**src/rtl/rgb565_frame_sequencer.sv**
```systemverilog
// Run controller for the RGB565 pattern generator: arms, enables and sequences frames,
// with optional pattern auto-cycling, an inter-frame gap and a frame watchdog.
module rgb565_frame_sequencer #(
    parameter int unsigned GAP_CYCLES     = 16,
    parameter int unsigned FRAME_CNT_W    = 8,
    parameter int unsigned TIMEOUT_CYCLES = 2**22
) (
    input  logic                   pattern_generetor_clk,
    input  logic                   pattern_reset,
    input  logic                   start_i,
    input  logic                   stop_i,
    input  logic [FRAME_CNT_W-1:0] num_frames_i,
    input  logic [1:0]             pattern_mode_i,
    input  logic                   auto_cycle_i,
    input  logic [12:0]            h_res_i,
    input  logic [11:0]            v_res_i,
    input  logic                   sink_ready_i,
    input  logic                   gen_frame_rdy_i,
    output logic                   gen_reset_o,
    output logic                   gen_enable_o,
    output logic [1:0]             gen_selector_o,
    output logic [12:0]            gen_h_res_o,
    output logic [11:0]            gen_v_res_o,
    output logic                   busy_o,
    output logic                   done_o,
    output logic [FRAME_CNT_W-1:0] frames_done_o,
    output logic                   timeout_o
);

    localparam int unsigned WD_W  = $clog2(TIMEOUT_CYCLES + 1);
    localparam int unsigned GAP_W = (GAP_CYCLES > 1) ? $clog2(GAP_CYCLES) : 1;

    typedef enum logic [2:0] {IDLE, ARM, RUN, GAP, DONE} state_t;

    state_t                 state;
    logic [FRAME_CNT_W-1:0] num_frames;
    logic [FRAME_CNT_W-1:0] frames_inc;
    logic                   auto_cycle;
    logic [WD_W-1:0]        wdog;
    logic [WD_W-1:0]        wdog_inc;
    logic [GAP_W-1:0]       gap_cnt;

    assign frames_inc = (&frames_done_o) ? frames_done_o : frames_done_o + 1'b1;
    assign wdog_inc   = wdog + 1'b1;

    always_ff @(posedge pattern_generetor_clk or posedge pattern_reset) begin
        if (pattern_reset) begin
            state          <= IDLE;
            num_frames     <= '0;
            auto_cycle     <= 1'b0;
            wdog           <= '0;
            gap_cnt        <= '0;
            gen_reset_o    <= 1'b0;
            gen_enable_o   <= 1'b0;
            gen_selector_o <= '0;
            gen_h_res_o    <= '0;
            gen_v_res_o    <= '0;
            busy_o         <= 1'b0;
            done_o         <= 1'b0;
            frames_done_o  <= '0;
            timeout_o      <= 1'b0;
        end else begin
            gen_reset_o <= 1'b0;
            done_o      <= 1'b0;
            case (state)
                IDLE: begin
                    gen_enable_o <= 1'b0;
                    if (start_i && (h_res_i != '0) && (v_res_i != '0)) begin
                        num_frames     <= num_frames_i;
                        auto_cycle     <= auto_cycle_i;
                        gen_selector_o <= pattern_mode_i;
                        gen_h_res_o    <= h_res_i;
                        gen_v_res_o    <= v_res_i;
                        frames_done_o  <= '0;
                        timeout_o      <= 1'b0;
                        gen_reset_o    <= 1'b1;
                        busy_o         <= 1'b1;
                        state          <= ARM;
                    end
                end
                ARM: begin
                    gen_enable_o <= 1'b0;
                    wdog         <= '0;
                    if (stop_i) begin
                        busy_o <= 1'b0;
                        state  <= IDLE;
                    end else begin
                        state <= RUN;
                    end
                end
                RUN: begin
                    if (stop_i) begin
                        gen_enable_o <= 1'b0;
                        busy_o       <= 1'b0;
                        state        <= IDLE;
                    end else if (gen_frame_rdy_i) begin
                        gen_enable_o  <= 1'b0;
                        frames_done_o <= frames_inc;
                        if (auto_cycle)
                            gen_selector_o <= gen_selector_o + 2'd1;
                        if ((num_frames != '0) && (frames_inc == num_frames)) begin
                            state <= DONE;
                        end else begin
                            gap_cnt <= '0;
                            state   <= GAP;
                        end
                    end else if (gen_enable_o && (wdog_inc == WD_W'(TIMEOUT_CYCLES))) begin
                        timeout_o    <= 1'b1;
                        gen_enable_o <= 1'b0;
                        busy_o       <= 1'b0;
                        state        <= IDLE;
                    end else begin
                        gen_enable_o <= sink_ready_i;
                        if (gen_enable_o)
                            wdog <= wdog_inc;
                    end
                end
                GAP: begin
                    gen_enable_o <= 1'b0;
                    if (stop_i) begin
                        busy_o <= 1'b0;
                        state  <= IDLE;
                    end else if (gap_cnt == GAP_W'(GAP_CYCLES - 1)) begin
                        gen_reset_o <= 1'b1;
                        state       <= ARM;
                    end else begin
                        gap_cnt <= gap_cnt + 1'b1;
                    end
                end
                DONE: begin
                    // done_o is raised on leaving DONE so a stop in this cycle can still suppress it
                    gen_enable_o <= 1'b0;
                    done_o       <= ~stop_i;
                    busy_o       <= 1'b0;
                    state        <= IDLE;
                end
                default: begin
                    gen_enable_o <= 1'b0;
                    busy_o       <= 1'b0;
                    state        <= IDLE;
                end
            endcase
        end
    end

endmodule

```
**config.mk**
```make
export PLATFORM = asap7
export DESIGN_NAME = rgb565_frame_sequencer
export DESIGN_NICKNAME = d
export VERILOG_FILES = /design/src/rtl/rgb565_frame_sequencer.sv
export SDC_FILE = /design/constraint.sdc
export NUM_CORES = 1
export LEC_CHECK = 0
export CAP_MARGIN = 40
export CORE_MARGIN = 1.2
export CORE_UTILIZATION = 40
export CORNER = WC
export DETAILED_ROUTE_END_ITERATION = 8
export DONT_BUFFER_PORTS = 1
export MAX_ROUTING_LAYER = M5
export PLACE_DENSITY = 0.65
export SLEW_MARGIN = 20
export SYNTH_ARGS = -nofsm -noshare
export SYNTH_HDL_FRONTEND = slang
export SYNTH_SLANG_ARGS = --single-unit
```
**constraint.sdc**
```tcl
# times in ps, capacitances in fF
create_clock -name pattern_generetor_clk -period 596 [get_ports pattern_generetor_clk]
set_input_delay 59.6 -clock pattern_generetor_clk [delete_from_list [all_inputs] [get_ports pattern_generetor_clk]]
set_output_delay 59.6 -clock pattern_generetor_clk [all_outputs]
set_load 2 [all_outputs]
```
==> summary.md, run 1 <==
| Metric | Value |
|---|---|
| Clk slew on worst S/H paths | 44 ps |
| Design area | 79.08 um2 |
| Hold Vio Cnt, Final | 0 |
| Arrival time of the worst setup path | 611 ps |
| Detail Route Antenna Nets | 0 |
| M4 wire len | 136 um |
| #FFs+latches synth | 79 |
| Via/cell ratio | roughly 7 |
| Sequential share of the synthesized area | 44.00% |
| Clock skew | 8.143 ps |
| Static Leakage | 0.7329 uW |
| Reg-to-Reg End | state[2] |
| RSZ-0062 raised after global routing | false |
| Post-CTS setup buffer count | 0 |
| First-pass GRT wire length | 2.345 mm |
| Gr ovfl total | 0 |
| Layout cell share with drive strength beyond 1 | about 28% |
| Worst EP required | around 670 ps |
| R2R Setup Slk | 55 ps |
| FP Rows | 47 |
| Crit path capture type | flip-flop |
| Worst vdd ir | 0.001530 V |
| Worst skew pair latency | 99 ps |
| M4 Track Usage GR | 2.468% |
| HP Start | gen_frame_rdy_i |
| Root buffer cell | BUFx4 |
| # setup viols final | 0 |
| Placer Congestion | approximately 0.64 |
| Post-Route Utilization | 48.09% |
| Tcrit/Tclk final | between 90% and 100% |
| Gate Count Post-Synth | slightly below 500 |
| Clk sinks | 79 |
| Initial Utilization | roughly two fifths |
| Most frequent cells in the layout | DFFASRHQNx1 (79), TIEHIx1 (79), BUFx2 (66) |
| Final net count | 651 |
| Pre-CTS setup slack | 67.04 ps |
| Worst min-delay path class | primary input to flip-flop |
| IO Pins | 82 |
| Crit path max fanout | 6 |
| Count of cell types in the netlist | 37 |
| Max_cap viols | 0 |
| Drt wl/cell | 2.051 um |
| Drt total wl | 1.452 mm |
| Hold Path Stages | 3 |
| Resized Gates After CTS | 0 |
| Final min period | 541.4 ps |
| Crit Path Category | flip-flop to flip-flop |
| Die Span Y | 15.44 um |
| Worst hold path endpoint | state[2] |
| Die area | 238.5 um2 |
| Core area | 164.5 um2 |
| Die width | between 15 and 20 um |
| Critical path startpoint category | flip-flop |
| DRC | 0 |
| Rel. slew slack | between 20% and 30% |
| Placed Area | between 70 and 80 um2 |
| M2 Wirelength | 545 um |
| Vias in the first global route | 4730 |
| R2R depth | 7 |
| Status | finished, final reports clean |
| Slew Limit Fails | 0 |
| Initial DRC count | 119 |
| M2 Use GR | 16.32% |
| Pwr Total | approximately 480 uW |
| Syn Area/Cell | approximately 0.14 um2 |
| Total GRT Usage | just under 10% |
| Ant diodes | 0 |
| CTS H-tree lvls | 3 |
| GRT busiest layer | M2 |
| Worst setup margin | 54.58 ps |
| IO Port Bufs | 0 |
| Clock Path Buffers | 2 |
| CTS buffer count | 9 |
| Vias after detailed routing | 5080 |
| Synth Warn # | 1 |
| Slew @ Worst Pin | 229.5 ps |
| DR pass1 iterations | 4 |
| Largest net degree at the start of global routing | 50 |
| Detailed Place HPWL | 1.055 mm |
| DR WL M3 | 720 um |
| Reg2reg start | frames_done_o[2] |
| Max Clk Rate | 1847 MHz |
| Power Dens Cells | ~6100 nW/um2 |
| Setup TNS | 0 ps |
| Post-synthesis cell area | a little under 70 um2 |
| Global Route M3 Usage | 15.12% |
| CTS tree | built |
| Area added between synthesis and finish | 16.20% |
## cells by family (layout without fill, tap and decap cells)
family          Yosys count  in the layout  synth area share (%)
other cells               1             79               0.06427
buf+inv                  96            146                 8.162
flops                    79             79                 44.00
simple gates            155            155                 21.77
xor+xnor                  2              2                0.4713
compound gates          153            153                 25.54
## cell usage after synthesis
library cell	count	area share [%]
INVx1	62	4.0
OR5x1	6	1.0
BUFx3	8	1.0
BUFx4f	4	0.69
OAI21x1	24	4.1
AND2x2	5	0.64
OR3x1	52	6.7
OA31x2	5	1.6
AO22x1	1	0.19
NAND2x1	18	2.3
XNOR2x2	1	0.24
AO221x1	2	0.43
NOR2x1	14	1.8
OR4x1	24	3.6
XOR2x2	1	0.24
NOR3x1	2	0.47
NAND3x1	3	0.71
AND3x1	13	1.7
OA211x2	1	0.17
OA21x2	62	9.3
AND4x1	5	0.75
AO22x2	1	0.21
DFFASRHQNx1	79	44
BUFx2	21	2.2
AOI21x1	8	1.4
AOI211x1	2	0.51
OAI22x1	5	1.1
AND5x2	1	0.43
AO31x2	2	0.69
AO211x2	1	0.34
TIEHIx1	1	0.064
OR2x2	9	1.2
AND5x1	3	0.51
BUFx6f	1	0.21
AOI22x1	4	0.86
AO32x1	4	0.69
AO21x1	31	4.0
## timing repair
action / CTS / global route
hold endpoints to repair: 90 / 1
hold buffers: 50 / 1
setup endpoints to repair: 0 / 0
## sequential cells by signal, indices dropped and copies added (netlist names)
register	count
auto_cycle	1
busy_o	1
done_o	1
frames_done_o	8
gap_cnt	4
gen_enable_o	1
gen_h_res_o	13
gen_reset_o	1
gen_selector_o	2
gen_v_res_o	12
num_frames	8
state	3
timeout_o	1
wdog	23
## where the power goes
part	internal (uW)	leakage, uW	switching [uW]
Combinational	99.6	0.527	123
Clock	29.2	0.0300	53.4
Sequential	152	0.176	25.1
## worst max-delay path: stages, from the launching register on
cell,delay (ps)
DFFASRHQNx1,118
OR5x1,111
OR3x1,69
NAND3x1,32
AND5x2,64
AND3x1,45
AND4x1,46
BUFx2,28
## per-stage QoR
step	hold WS, ps	std cells
2_1_floorplan	60.22	564
3_3_place_gp	61.41	641
3_5_place_dp	60.93	641
4_1_cts	1.887	707
5_1_grt	0.4989	708
6_report	7.434	708
## how the worst max path moves through the flow
stage	from	end	slack, ps	cells past startpoint
6_report	frames_done_o[2]	state[2]	55	7
5_1_grt	wdog[1]	timeout_o	35	8
4_1_cts	wdog[1]	timeout_o	52	8
3_5_place_dp	wdog[6]	wdog[1]	67	6
3_3_place_gp	wdog[6]	wdog[1]	76	6
2_1_floorplan	frames_done_o[0]	gap_cnt[1]	62	9
## routing by layer
metal / vias to the layer above / share of wire (%)
M4: 47 / 9.4
M7: - / 0
M2: 2840 / 38
M3: 317 / 50
M1: 1876 / -
M6: 0 / 0
M5: 0 / 3.4
## final cells by class
cell class              count  area, um2
multi-input cells         310      32.51
fillers                   814      85.38
flip-flops and latches     79      29.95
clock buffers               9     0.9185
repair buffers             68      5.074
clock inverters             7      1.691
well taps                  94      2.741
inverters                  62      2.741
tie cells                  79      3.455
Note: power is estimated with default switching activity, not from simulation.
==> run 2, diff against run 1 <==
--- a/config.mk
+++ b/config.mk
@@ -6,6 +6,7 @@
 export NUM_CORES = 1
 export LEC_CHECK = 0
 export CAP_MARGIN = 40
+export CORE_ASPECT_RATIO = 1.75
 export CORE_MARGIN = 1.2
 export CORE_UTILIZATION = 40
 export CORNER = WC
==> run 2 against run 1 <==
  * Global-route usage increased by 0.075 points
  * Maximum frequency decreased by 0.82%
  * Via count is essentially flat
  * Sequential share of layout area hardly changed
  * Total power up 0.26%
  * Critical path depth is the same
  * Sequential cell count did not move
==> summary.md, run 2 (synthesized netlist as in run 1, its figures left out) <==
| Metric | Value |
|---|---|
| Crit path capture type | flip-flop |
| IO Port Bufs | 0 |
| Most frequent cells in the layout | DFFASRHQNx1 (79), TIEHIx1 (79), BUFx2 (66) |
| Setup TNS | 0 ps |
| Family with the most delay on the worst path | simple AND/OR/NAND/NOR gates |
| Static Leakage | 0.7317 uW |
| Worst EP required | between 600 and 700 ps |
| Worst path cell trace | OR5x1 > OR3x1 > NAND3x1 > AND5x2 > AND3x1 > AND4x1 > BUFx2 |
| Max_cap viols | 0 |
| Placer Congestion | 0.6016 |
| DP Cell Count | 672 |
| Power Dens Cells | 6115 nW/um2 |
| Clock skew | 6.556 ps |
| Reg2reg start | frames_done_o[1] |
| IO Pins | 82 |
| Vias after detailed routing | approximately 5100 |
| Crit path max fanout | 7 |
| Hold Vio Cnt, Final | 0 |
| Critical path startpoint category | flip-flop |
| Die Span Y | 19.66 um |
| Final net count | 650 |
| Detailed Place HPWL | 1.127 mm |
| Core area | 166.3 um2 |
| Total GRT Usage | 9.767% |
| Initial Utilization | approximately two fifths |
| Critical path launch point | frames_done_o[1] |
| Die width | 12.26 um |
| Detail Route Antenna Nets | 0 |
| Final min period | approximately 550 ps |
| DRC | 0 |
| FP Rows | 63 |
| Layout cell share with drive strength beyond 1 | between 20 and 30% |
| Rel. slew slack | 48.16% |
| Max Clk Rate | 1832 MHz |
| Max FFs per register | 23 |
| Drt total wl | 1.482 mm |
| Largest registers | wdog x23, gen_h_res_o x13, gen_v_res_o x12 |
| Worst skew pair latency | roughly 94 ps |
| CP max-delay cell | DFFASRHQNx1 |
| First-pass GRT wire length | 2.347 mm |
| DR pass1 iterations | 3 |
| Fillers | 845 |
| CTS buffer count | 9 |
| Slew @ Worst Pin | 165.9 ps |
| Reg area | 29.95 um2 |
| HP Start | gen_frame_rdy_i |
| Via/cell ratio | 6.871 |
| RSZ-0062 raised after global routing | false |
| Vias in the first global route | 4824 |
| Status | finished, final reports clean |
| Worst min-delay path class | primary input to flip-flop |
| Area added between synthesis and finish | 16.28% |
| Clk slew on worst S/H paths | between 30 and 40 ps |
| Slew Limit Fails | 0 |
| Drt wl/cell | ~2 um |
| Largest net degree at the start of global routing | 48 |
| Clk sinks | 79 |
| Tcrit/Tclk final | between 90 and 100% |
| CP bufs+invs | 1 |
| # setup viols final | 0 |
| Clock Path Buffers | 2 |
| Worst vdd ir | 0.001991 V |
| Gr ovfl total | 0 |
| Root buffer cell | BUFx4 |
| Multi-input logic area | ~33 um2 |
| Max incr delay on CP | between 100 and 150 ps |
| Die area | about 240 um2 |
| Initial DRC count | 96 |
| CTS tree | built |
| Arrival time of the worst setup path | 611 ps |
| CTS H-tree lvls | 3 |
| Ant diodes | 0 |
| Post-Layout Cell Count | 739 |
| Biggest register | wdog |
| Crit Path Category | flip-flop to flip-flop |
run 2: through the flow:
step / cell area, um2 / total power, uW / hold WS [ps] / util [%] / worst slack (ps)
floorplan: 71.47 / 372.7 / 60.22 / - / 61.91
global placement: 73.56 / 389.9 / 61.15 / 44.24 / 68.57
detailed placement: 73.56 / 393.2 / 61.84 / 44.24 / 61.91
CTS: 78.92 / 484.7 / 0.2818 / 47.47 / 50.78
global route: 79.14 / 502.1 / 3.196 / 47.60 / 32.18
finish: 79.14 / 483.9 / 7.540 / 47.60 / 50.12
run 2: worst paths after layout:
kind                                     to  slack [ps]  depth (start not counted)
max reg2reg                        state[2]          50                          7
max in group asynchronous  frames_done_o[3]         421                          4
min                               timeout_o           8                          3
min in group asynchronous          wdog[11]          17                          3
min reg2reg                        wdog[17]          88                          1
max                                state[2]          50                          7
run 2: layer usage:
| metal | vias to the layer above | global-route usage [%] | routed length [um] | share of wire [%] |
|---|---|---|---|---|
| M7 | - | - | 0 | 0 |
| M5 | 0 | 2.152 | 51 | 3.4 |
| M6 | 0 | - | 0 | 0 |
| M1 | 1874 | - | - | - |
| M4 | 43 | 3.037 | 132 | 8.9 |
| M3 | 281 | 16.78 | 806 | 54 |
| M2 | 2880 | 14.25 | 492 | 33 |
run 2: worst min-delay path: stages:
cell and delay (ps):
BUFx2 23, OR4x1 29, AOI21x1 15
run 2: layout make-up:
type                       instances  share of cell area (%)
sequential                        79                   37.84
tie                               79                   4.366
clock inverter                     3                  0.3316
timing repair buffer              67                   6.245
multi-input combinational        310                   41.08
clock buffer                      13                   2.027
inverter                          62                   3.464
tap                              126                   4.643
run 2: where the power goes:
part / leakage [uW] / total [uW] / switching, uW / internal [uW]
clock network: 0.0328 / 83.7 / 42.6 / 41.0
logic: 0.523 / 222 / 123 / 98.7
registers: 0.176 / 178 / 25.7 / 152
run 2: timing repair:
action,CTS,global route
hold buffers,48,3
hold endpoints to repair,69,3
setup buffers,0,0
resized for setup,0,0
==> run 3, diff against run 2 <==
==> constraint.sdc (replaced) <==
# times in ps, capacitances in fF
create_clock -name pattern_generetor_clk -period 700 [get_ports pattern_generetor_clk]
set_input_delay 70 -clock pattern_generetor_clk [delete_from_list [all_inputs] [get_ports pattern_generetor_clk]]
set_output_delay 70 -clock pattern_generetor_clk [all_outputs]
set_load 2 [all_outputs]
==> run 3 against run 2 <==
  * Worst hold slack lost 2.0 ps
  * Setup slack better by 73 ps
  * Clock skew rose by 1.3 ps
  * Final area shrank 4.8%
  * First-iteration DRC count down 19%
  * Core utilization is 2.3 points lower
  * Clock-buffer cell count decreased by 2
==> summary.md, run 3 (synthesized netlist as in run 1, its figures left out) <==
| Metric | Value |
|---|---|
| Family with the most delay on the worst path | simple AND/OR/NAND/NOR gates |
| Largest net degree at the start of global routing | 48 |
| # setup viols final | 0 |
| Arrival time of the worst setup path | 663 ps |
| Tcrit/Tclk final | 82.39% |
| Largest registers | wdog x23, gen_h_res_o x13, gen_v_res_o x12 |
| FP Rows | 63 |
| Power Dens Cells | 5240 nW/um2 |
| Resized Gates After CTS | 0 |
| DRC | 0 |
| Setup TNS | 0 ps |
| Worst path cell trace | OR4x1 > OR3x1 > OAI21x1 > AO211x2 > OR4x1 > OAI21x1 |
| Gr ovfl total | 0 |
| Area added between synthesis and finish | 10.65% |
| Clk slew on worst S/H paths | 40 ps |
| Detail Route Antenna Nets | 0 |
| IO Pins | 82 |
| Vias after detailed routing | 4808 |
| CTS buffer count | 9 |
| Worst EP required | 787 ps |
| Placer Congestion | 0.5783 |
| Via/cell ratio | just under 7 |
| Layout cell share with drive strength beyond 1 | between 20 and 25% |
| Clk sinks | about 80 |
| Clock skew | between 7 and 8 ps |
| Initial Utilization | 40.94% |
| Slew @ Worst Pin | 219.8 ps |
| Die width | about 12 um |
| Worst min-delay path class | primary input to flip-flop |
| Static Leakage | ~0.67 uW |
| Ant diodes | 0 |
| Critical path startpoint category | flip-flop |
| Max Clk Rate | 1734 MHz |
| Design area | between 70 and 80 um2 |
| First-pass GRT wire length | between 2 and 2.5 mm |
| Rel. slew slack | 31.30% |
| CTS tree | built |
| M4 wire len | 156 um |
| Vias in the first global route | 4579 |
| Root buffer cell | BUFx4 |
| Drt wl/cell | 2.090 um |
| Drt total wl | 1.444 mm |
| Post-Route Utilization | 45.30% |
| Crit Path Category | flip-flop to flip-flop |
| Clock Path Buffers | 2 |
| Slew Limit Fails | 0 |
| RSZ-0062 raised after global routing | false |
| Final min period | between 500 and 600 ps |
| Core area | 166.3 um2 |
| DR WL M3 | 759 um |
| Die area | approximately 240 um2 |
| Crit path max fanout | 19 |
| Crit path capture type | flip-flop |
| Post-CTS setup buffer count | 0 |
| M2 Wirelength | 476 um |
| CTS H-tree lvls | 3 |
| Status | finished, final reports clean |
| Most frequent cells in the layout | DFFASRHQNx1 (79), TIEHIx1 (79), OA21x2 (62) |
| DR pass1 iterations | 3 |
| Fillers | 865 |
| Max_cap viols | 0 |
| CP bufs+invs | 0 |
| Worst vdd ir | 0.001579 V |
| Total GRT Usage | 9.420% |
| WHS | 5.511 ps |
| Biggest register | wdog |
| Hold Vio Cnt, Final | 0 |
| Initial DRC count | between 70 and 80 |
| Max FFs per register | 23 |
| Die Span Y | slightly below 20 um |
| Placed Area | ~73 um2 |
| Worst skew pair latency | 94 ps |
| Max incr delay on CP | between 100 and 150 ps |
| Final net count | 602 |
| # hold bufs at CTS | 13 |
| CP max-delay cell | DFFASRHQNx1 |
| IO Port Bufs | 0 |
| Detailed Place HPWL | 1.089 mm |
## run 3: cell types whose count changed in the layout (fill, tap and decap cells not counted)
cell | previous run | this run
INVx5 | 1 | 0
INVx3 | 2 | 5
BUFx5 | 1 | 0
BUFx2 | 66 | 19
BUFx10 | 3 | 1
## run 3: cell type report
cell class,instances,area (um2),share of cell area [%]
Clock inverter,5,0.3791,0.5034
Timing Repair Buffer,19,1.400,1.859
Tap cell,126,3.674,4.879
Sequential cell,79,29.95,39.77
Multi-Input combinational cell,310,32.51,43.18
Clock buffer,11,1.196,1.588
Tie cell,79,3.455,4.589
Inverter,62,2.741,3.640
## run 3: routing by layer
metal,share of wire [%],GRT usage [%],vias to the layer above
M1,-,-,1778
M2,33,14.08,2722
M7,0,-,-
M4,11,3.004,36
M5,3.6,2.386,0
M6,0,-,0
M3,53,15.64,272
## run 3: final timing paths
kind | startpoint | end | slack, ps | depth (start not counted)
min in group asynchronous | pattern_reset | gen_h_res_o[5] | 22 | 2
setup reg to reg | wdog[0] | wdog[2] | 123 | 6
setup / recovery | wdog[0] | wdog[2] | 123 | 6
hold reg to reg | wdog[17] | wdog[17] | 87 | 1
hold / removal | pattern_mode_i[0] | gen_selector_o[0] | 6 | 3
max in group asynchronous | pattern_reset | wdog[6] | 494 | 3
## run 3: stage by stage
step / setup WS, ps / std cells / total power [uW]
final: 123.3 / 691 / 394.6
after global routing: 106.8 / 691 / 410.0
after CTS: 126.4 / 690 / 396.1
after detailed placement: 134.1 / 661 / 333.0
after global placement: 141.9 / 661 / 330.4
after floorplan: 165.9 / 564 / 317.4
## run 3: worst reg2reg max path, stage by stage, from the launching register on
cell	delay [ps]
DFFASRHQNx1	134
OR4x1	100
OR3x1	94
OAI21x1	52
AO211x2	111
OR4x1	62
OAI21x1	18
## run 3: power by group
| group | total (uW) | leakage, uW | switching [uW] | internal (uW) |
|---|---|---|---|---|
| registers | 154 | 0.176 | 24.5 | 130 |
| clock network | 62.9 | 0.0257 | 36.6 | 26.3 |
| logic | 177 | 0.470 | 99.6 | 77.2 |
| total | 395 | 0.672 | 161 | 233 |
